===== config.mk =====
export PLATFORM = asap7
export DESIGN_NAME = bytes2bits_gearbox
export DESIGN_NICKNAME = d
export VERILOG_FILES = /design/src/rtl/conv_pkg.sv /design/src/rtl/bytes2bits_gearbox.sv
export SDC_FILE = /design/constraint.sdc
export NUM_CORES = 1
export LEC_CHECK = 0
export ABC_AREA = 0
export BUFFER_PORTS_ARGS = -buffer_cell BUFx2_ASAP7_75t_R
export CELL_PAD_IN_SITES_DETAIL_PLACEMENT = 2
export CELL_PAD_IN_SITES_GLOBAL_PLACEMENT = 2
export CORE_UTILIZATION = 44
export CORNER = TC
export CTS_CLUSTER_DIAMETER = 20
export DETAILED_ROUTE_END_ITERATION = 7
export GPL_TIMING_DRIVEN = 0
export PLACE_DENSITY_LB_ADDON = 0.1
export SYNTH_ARGS = -nofsm -noshare
export SYNTH_HDL_FRONTEND = slang
export SYNTH_SLANG_ARGS = --single-unit

===== constraint.sdc =====
# times in ps, capacitances in fF
create_clock -name clk -period 670 [get_ports clk]
set_input_delay 67 -clock clk [delete_from_list [all_inputs] [get_ports clk]]
set_output_delay 67 -clock clk [all_outputs]
set_load 5 [all_outputs]

===== src/rtl/conv_pkg.sv =====
// Shared state type and sizing helpers for the byte-to-bit gearbox.
package conv_pkg;

    typedef enum logic {
        STREAM = 1'b0,
        DRAIN  = 1'b1
    } b2b_state_e;

    function automatic int buf_w(input int in_bytes, input int out_bits);
        return 8 * in_bytes + 2 * out_bits - 1;
    endfunction

    function automatic int cnt_w(input int in_bytes, input int out_bits);
        return $clog2(buf_w(in_bytes, out_bits) + 1);
    endfunction

endpackage


===== src/rtl/bytes2bits_gearbox.sv =====
// Streaming gearbox: LSB-first byte beats re-sliced into OUT_BITS-wide words.
// A final partial word is zero-padded and tagged last.
module bytes2bits_gearbox
    import conv_pkg::*;
#(
    parameter int IN_BYTES = 4,
    parameter int OUT_BITS = 12
) (
    input  logic                          clk,
    input  logic                          rst,
    input  logic                          in_valid,
    output logic                          in_ready,
    input  logic [IN_BYTES-1:0][7:0]      in_bytes,
    input  logic [$clog2(IN_BYTES+1)-1:0] in_nbytes,
    input  logic                          in_last,
    output logic                          out_valid,
    input  logic                          out_ready,
    output logic [OUT_BITS-1:0]           out_data,
    output logic                          out_last
);

    localparam int IN_W  = 8 * IN_BYTES;
    localparam int BUF_W = buf_w(IN_BYTES, OUT_BITS);
    localparam int CNT_W = cnt_w(IN_BYTES, OUT_BITS);

    localparam logic [CNT_W-1:0] OUT_CNT  = CNT_W'(OUT_BITS);
    localparam logic [CNT_W-1:0] HIGH_CNT = CNT_W'(2 * OUT_BITS);

    logic [BUF_W-1:0] buf_q, buf_d;
    logic [CNT_W-1:0] cnt_q, cnt_d;
    b2b_state_e       state_q, state_d;

    logic             in_fire;
    logic             out_fire;
    logic [CNT_W-1:0] take;
    logic [CNT_W-1:0] cnt_kept;
    logic [CNT_W-1:0] in_bits;
    logic [BUF_W-1:0] buf_kept;
    logic [BUF_W-1:0] append;
    logic [IN_W-1:0]  in_masked;

    // Handshake outputs come from registered state only; rst gates in_ready directly.
    assign in_ready  = !rst && (state_q == STREAM) && (cnt_q < HIGH_CNT);
    assign out_valid = (cnt_q >= OUT_CNT) || ((state_q == DRAIN) && (cnt_q != '0));
    assign out_data  = buf_q[OUT_BITS-1:0];
    assign out_last  = out_valid && (state_q == DRAIN) && (cnt_q <= OUT_CNT);

    assign in_fire  = in_valid && in_ready;
    assign out_fire = out_valid && out_ready;

    always_comb begin
        in_masked = '0;
        for (int i = 0; i < IN_BYTES; i++) begin
            in_masked[i*8 +: 8] = (i < int'(in_nbytes)) ? in_bytes[i] : 8'h00;
        end
    end

    always_comb begin
        take = '0;
        if (out_fire) begin
            take = (cnt_q < OUT_CNT) ? cnt_q : OUT_CNT;
        end
        cnt_kept = cnt_q - take;
        buf_kept = buf_q >> take;
        in_bits  = CNT_W'({in_nbytes, 3'b000});
        append   = BUF_W'(in_masked) << cnt_kept;
    end

    always_comb begin
        buf_d   = buf_kept;
        cnt_d   = cnt_kept;
        state_d = state_q;
        if (in_fire) begin
            buf_d = buf_kept | append;
            cnt_d = cnt_kept + in_bits;
            if (in_last) begin
                state_d = DRAIN;
            end
        end
        // The last word empties the buffer; in_fire cannot coincide since DRAIN blocks input.
        if (out_fire && out_last) begin
            state_d = STREAM;
            cnt_d   = '0;
            buf_d   = '0;
        end
    end

    always_ff @(posedge clk or posedge rst) begin
        if (rst) begin
            buf_q   <= '0;
            cnt_q   <= '0;
            state_q <= STREAM;
        end else begin
            buf_q   <= buf_d;
            cnt_q   <= cnt_d;
            state_q <= state_d;
        end
    end

endmodule


* Word-level counts from Yosys, hierarchy flattened
Cells that the tools add are included.
Storage, ports and cells: bits in latches 0, memory bits (read-only) 0, memories kept 0, RAM bits 0, register bits after elaboration 62, bits of input ports 40
Operators by class: order comparisons 8, shift-type cells 2, div/mod/pow operators 0, bitwise logic cells 2, reduce and logical (&&, ||, !) cells 14, $mul 0, eq/ne operators 0, muxes and demuxes 13, $add $sub $neg 2
Operator list (number):
- $mux W55 | 2
- $or A55 B55 Y55 | 1
- $shl A32 B6 Y55 | 1
- $shr A55 B6 Y55 | 1
- $mux W8 | 4
- $mux W6 | 4
- $logic_and A1 B1 Y1 | 8
- $add A6 B6 Y6 | 1
- $ge A6 B4 Y1 const B | 1
- $le A6 B4 Y1 const B | 1
- $lt A1 B3 Y1 const A | 2
- $lt A2 B3 Y1 const A | 2
- $lt A6 B4 Y1 const B | 1
- $lt A6 B5 Y1 const B | 1
- $reduce_bool A6 Y1 | 1
- $sub A6 B6 Y6 | 1
- $reduce_bool A2 Y1 | 2
- $mux W1 | 3
- $reduce_and A2 Y1 | 1
- $logic_not A1 Y1 | 1
- $logic_or A1 B1 Y1 | 1
- $not A1 Y1 | 1

* Longest topological paths before layout
depth after elaboration 10, depth in mapped cells 13, gate-level depth less buffers 9

* Worst setup path after synthesis
OpenSTA, ideal clock, no wires.
kind input to register, start point input rst, end point register buf_q[42], required time 651.2 ps, slack 160.7 ps, library setup time 18.8 ps, data arrival time 490.5 ps, stages 8, cell sequence INVx1 > AND4x1 > BUFx2 > AND2x2 > AND2x2 > BUFx2 > AND3x1 > OA21x2
Between the ends: word-level cells in the longest chain between the ends 6
Ends and longest elaborated chain:
- from (decl) | line bytes2bits_gearbox.sv:10 | input logic rst,
- $logic_not A1 Y1 (no source line)
- $logic_and A1 B1 Y1 (2 in a row) | line bytes2bits_gearbox.sv:43 | assign in_ready = !rst && (state_q == STREAM) && (cnt_q < HIGH_CNT);
- named net in_ready | line bytes2bits_gearbox.sv:12 | output logic in_ready,
- $logic_and A1 B1 Y1 | line bytes2bits_gearbox.sv:48 | assign in_fire = in_valid && in_ready;
- $mux W55 | line bytes2bits_gearbox.sv:73 | if (in_fire) begin
- $mux W55 | line bytes2bits_gearbox.sv:81 | if (out_fire && out_last) begin
- named net buf_d[42] | line bytes2bits_gearbox.sv:29 | logic [BUF_W-1:0] buf_q, buf_d;
- to (signal assigned) | line bytes2bits_gearbox.sv:94 | buf_q <= buf_d;
- to (decl) | line bytes2bits_gearbox.sv:29
The timed path passes the listed nets, and every way through them passes these cells. A chain may end at the register's enable or synchronous reset.

* Worst setup path in the final report
start point register cnt_q[1], end point register buf_q[38]
Between the ends: word-level cells in the longest chain between the ends 10, elaborated cells on any way between the ends 21, those cells by class 1 x add/sub; 4 x order compare; 2 x shift; 4 x mux; 1 x bitwise; 9 x reduce/logical
Ends and longest elaborated chain:
- from (decl) | line bytes2bits_gearbox.sv:30 | logic [CNT_W-1:0] cnt_q, cnt_d;
- from (signal assigned) | line bytes2bits_gearbox.sv:95 | cnt_q <= cnt_d;
- parallel branches: the longest is 9 deep, another holds $ge A6 B4 Y1
- $mux W55 (*) | line bytes2bits_gearbox.sv:81
- named net buf_d[38] | line bytes2bits_gearbox.sv:29
Mark *: on every way through the listed nets, which the timed path passes.

==> reports/metrics.cfg <==
[critical_path]
crit_slowest_cell = AND4x1
worstSetupEndpointType = flip-flop
r2r-start = cnt_q[1]
r2r_cells = 10
max_stage_delay_ps = 71
cp.depth = 10
path_buf_inv = 4
path_cells = BUFx4f > INVx1 > AND4x1 > BUFx2 > BUFx2 > AND2x2 > AO21x1 > OA22x2 > AND4x1 > AO221x1
r2r_end = buf_q[38]
crit_type = reg -> reg
critical_path.top_delay_family = buffers and inverters
worstSetupStartpointType = flip-flop
regToRegSetupSlack_ps = 204
required_ps = 716
crit_fanout = 10
cp.arrival_ps = 512

[hold_path]
min_path_type = in -> async

[floorplanning]
rows = 65
coreArea_um2 = 309
die_area_um2 = 387
start_util_pct = 44.4
fp.dieH_um = 19.7
ios = 55
die_x_um = 19.7

[detailed_routing]
route.vias.total = 13900
firstDrtPassIters = 6
via_per_inst = 9.52
antenna_left = 0
wl_m2_um = 1890
wl_per_cell_um = 3.97
drtIter0Drc = 375
wl_m4_um = 689
wl_um = 5790
wl_m3_um = 3010
drc = 0

[place]
dp_cells = 1445
place_ws_ps = 219
portBuffers = 52
dp_hpwl_um = 4730
place_congestion = 0.687

[logic_synthesis]
synth_top_flop_cell = DFFASRHQNx1
synthTopCellsByArea = DFFASRHQNx1 (17%), OA21x2 (8.3%), OA211x2 (8.1%), AND2x2 (7.5%), AO21x1 (5.9%)
ys_types = 45
yosysWarnings = 1
syn_avg_cell_area_um2 = 0.114
syn_inst = 1200
yosysSeqAreaShare_pct = 17.1
yosysTopAreaCell = DFFASRHQNx1
ys_ff_latch = 62
postSynth.asyncResetShare_pct = 100
yosysTopAreaCellShare_pct = 17.1
syn-cell-area_um2 = 137

[layout]
fin_nets = 1366
diodes = 0
drive_above_1_share_pct = 45.1
fill_cells = 2263
stdcell_count = 1459
syn_to_final_growth_pct = 9.10
fin_util_pct = 48.5

[timing]
drv_slew = 0
period_share_pct = 69.5
holdWs_ps = 19.7
fmax_mhz = 2150
grt_setup_unrepaired = false
tightest_slew_ps = 109
worst_slack_ps = 204
final-hold-violation-count = 0
timing.setup.tns_ps = 0
relSlewSlack_pct = 65.9
setup_viol_count_final = 0
fin_crit_ps = 466
skew_ps = 5.89

[clock_tree]
cts_sinks = 62
htree_levels = 3
cts_tree = built
cts_resized = 0
clk_path_buf_depth = 2
clk_latency_ps = 66
post-cts-setup-buffers = 0
cts_hold_buf = 0
cts-root-buf = BUFx4
path_clk_slew_ps = 23
numCtsBuffers = 9

[power]
power_frac_comb_pct = 82.0
pwr-share-seq_pct = 12.6
clock_power_share_pct = 5.3
power.density_mw_per_mm2 = 10800
vdd_drop_max_uv = 2030
internal_power_mw = 0.825
switching_share_pct = 49.0
p_leak_nw = 124
power.switching_mw = 0.791

[grt]
busiest_layer = M3
grt_use_m3_pct = 39.2
track_usage_pct = 17.8
use_m2_pct = 37.4
grt_pass1_wl_um = 8160
gr-total-overflow = 0
grt_max_degree = 26
m4_usage_pct = 4.64
grt_pass1_vias = 12300

[job]
cap_violations = 0

[outcome]
status = finished clean

[stage by stage]
| stage | cell area (µm²) | total power [mW] |
|---|---|---|
| 6_report | 150 | 1.62 |
| 2_1_floorplan | 140 | 1.25 |
| 5_1_grt | 150 | 1.65 |
| 4_1_cts | 150 | 1.59 |
| 3_3_place_gp | 148 | 1.49 |
| 3_5_place_dp | 148 | 1.50 |
[cells by family after synthesis]
logic type	after synthesis	share of synthesized area, %
AOI/OAI and AO/OA	494	42.9
DFF	62	17.1
xor gates and xnor gates	5	0.584
other	1	0.0319
adders and majority gates	1	0.0956
and+or+nand+nor	428	29.0
buffers and inverters	209	10.2
[sequential cells by signal, indices dropped and copies added (netlist names)]
register,cells
state_q,1
buf_q,55
cnt_q,6
[power groups by stage]
stage	combinational [mW]	clock, mW	sequential, mW
2_1_floorplan	1.05	0	0.203
3_5_place_dp	1.29	0	0.207
6_report	1.33	0.0863	0.204
3_3_place_gp	1.28	0	0.206
4_1_cts	1.30	0.0860	0.204
5_1_grt	1.35	0.0894	0.206
[cell type report]
cell class                      instances  area (µm²)  share of cell area [%]
Timing Repair Buffer                   54        4.37                    2.92
Sequential cell                        62        23.5                    15.7
Multi-Input combinational cell        928        99.7                    66.5
Tie cell                               62        2.71                    1.81
Buffer                                134        10.7                    7.15
Inverter                               75        3.38                    2.26
Tap cell                              130        3.79                    2.53
Clock buffer                           14        1.65                    1.10
[layer usage]
metal  share of wire, %  vias up
M1                    -     4718
M2                   33     7843
M3                   52     1175
M4                   12      142
M5                  3.4        6
M6                 0.10        2
M7                    0        -
[Yosys cell counts, types with 6 or more instances]
cell type and count:
NAND2x1 54, NOR2x1 28, AO32x1 24, AND5x1 8
OR3x1 57, AND4x1 11, BUFx6f 9, OA21x2 111
AOI211x1 18, AO31x2 6, OR2x2 31, AO22x1 27
OR4x1 6, OR5x1 42, OAI21x1 14, AND3x1 63
BUFx3 13, BUFx2 110, OA211x2 95, OA31x2 8
AO21x1 93, AOI22x1 12, AOI21x1 23, AO221x1 41
AND2x2 118, INVx1 71, DFFASRHQNx1 62
[worst max path at each step]
stage | start | endpoint | slack [ps]
after CTS | state_q | buf_q[15] | 214
after global routing | state_q | buf_q[15] | 197
after global placement | rst | buf_q[42] | 49
after floorplan | rst | buf_q[42] | 161
after detailed placement | state_q | buf_q[15] | 219
final | cnt_q[1] | buf_q[38] | 204
[placed cells by master, fill, tap and decap left out, types with 12 or more instances in the layout]
| master | n |
|---|---|
| INVx1 | 70 |
| AOI211x1 | 18 |
| DFFASRHQNx1 | 62 |
| AND2x2 | 118 |
| OR3x1 | 57 |
| AO221x1 | 41 |
| AOI22x1 | 12 |
| NOR2x1 | 28 |
| TIEHIx1 | 62 |
| AO21x1 | 93 |
| OR2x2 | 31 |
| AND3x1 | 63 |
| BUFx3 | 13 |
| AOI21x1 | 23 |
| OAI21x1 | 14 |
| AO32x1 | 24 |
| OA211x2 | 95 |
| BUFx2 | 164 |
| OR5x1 | 42 |
| OA21x2 | 111 |
| NAND2x1 | 54 |
| AO22x1 | 27 |
No activity file was read; power rests on OpenSTA's default activity.
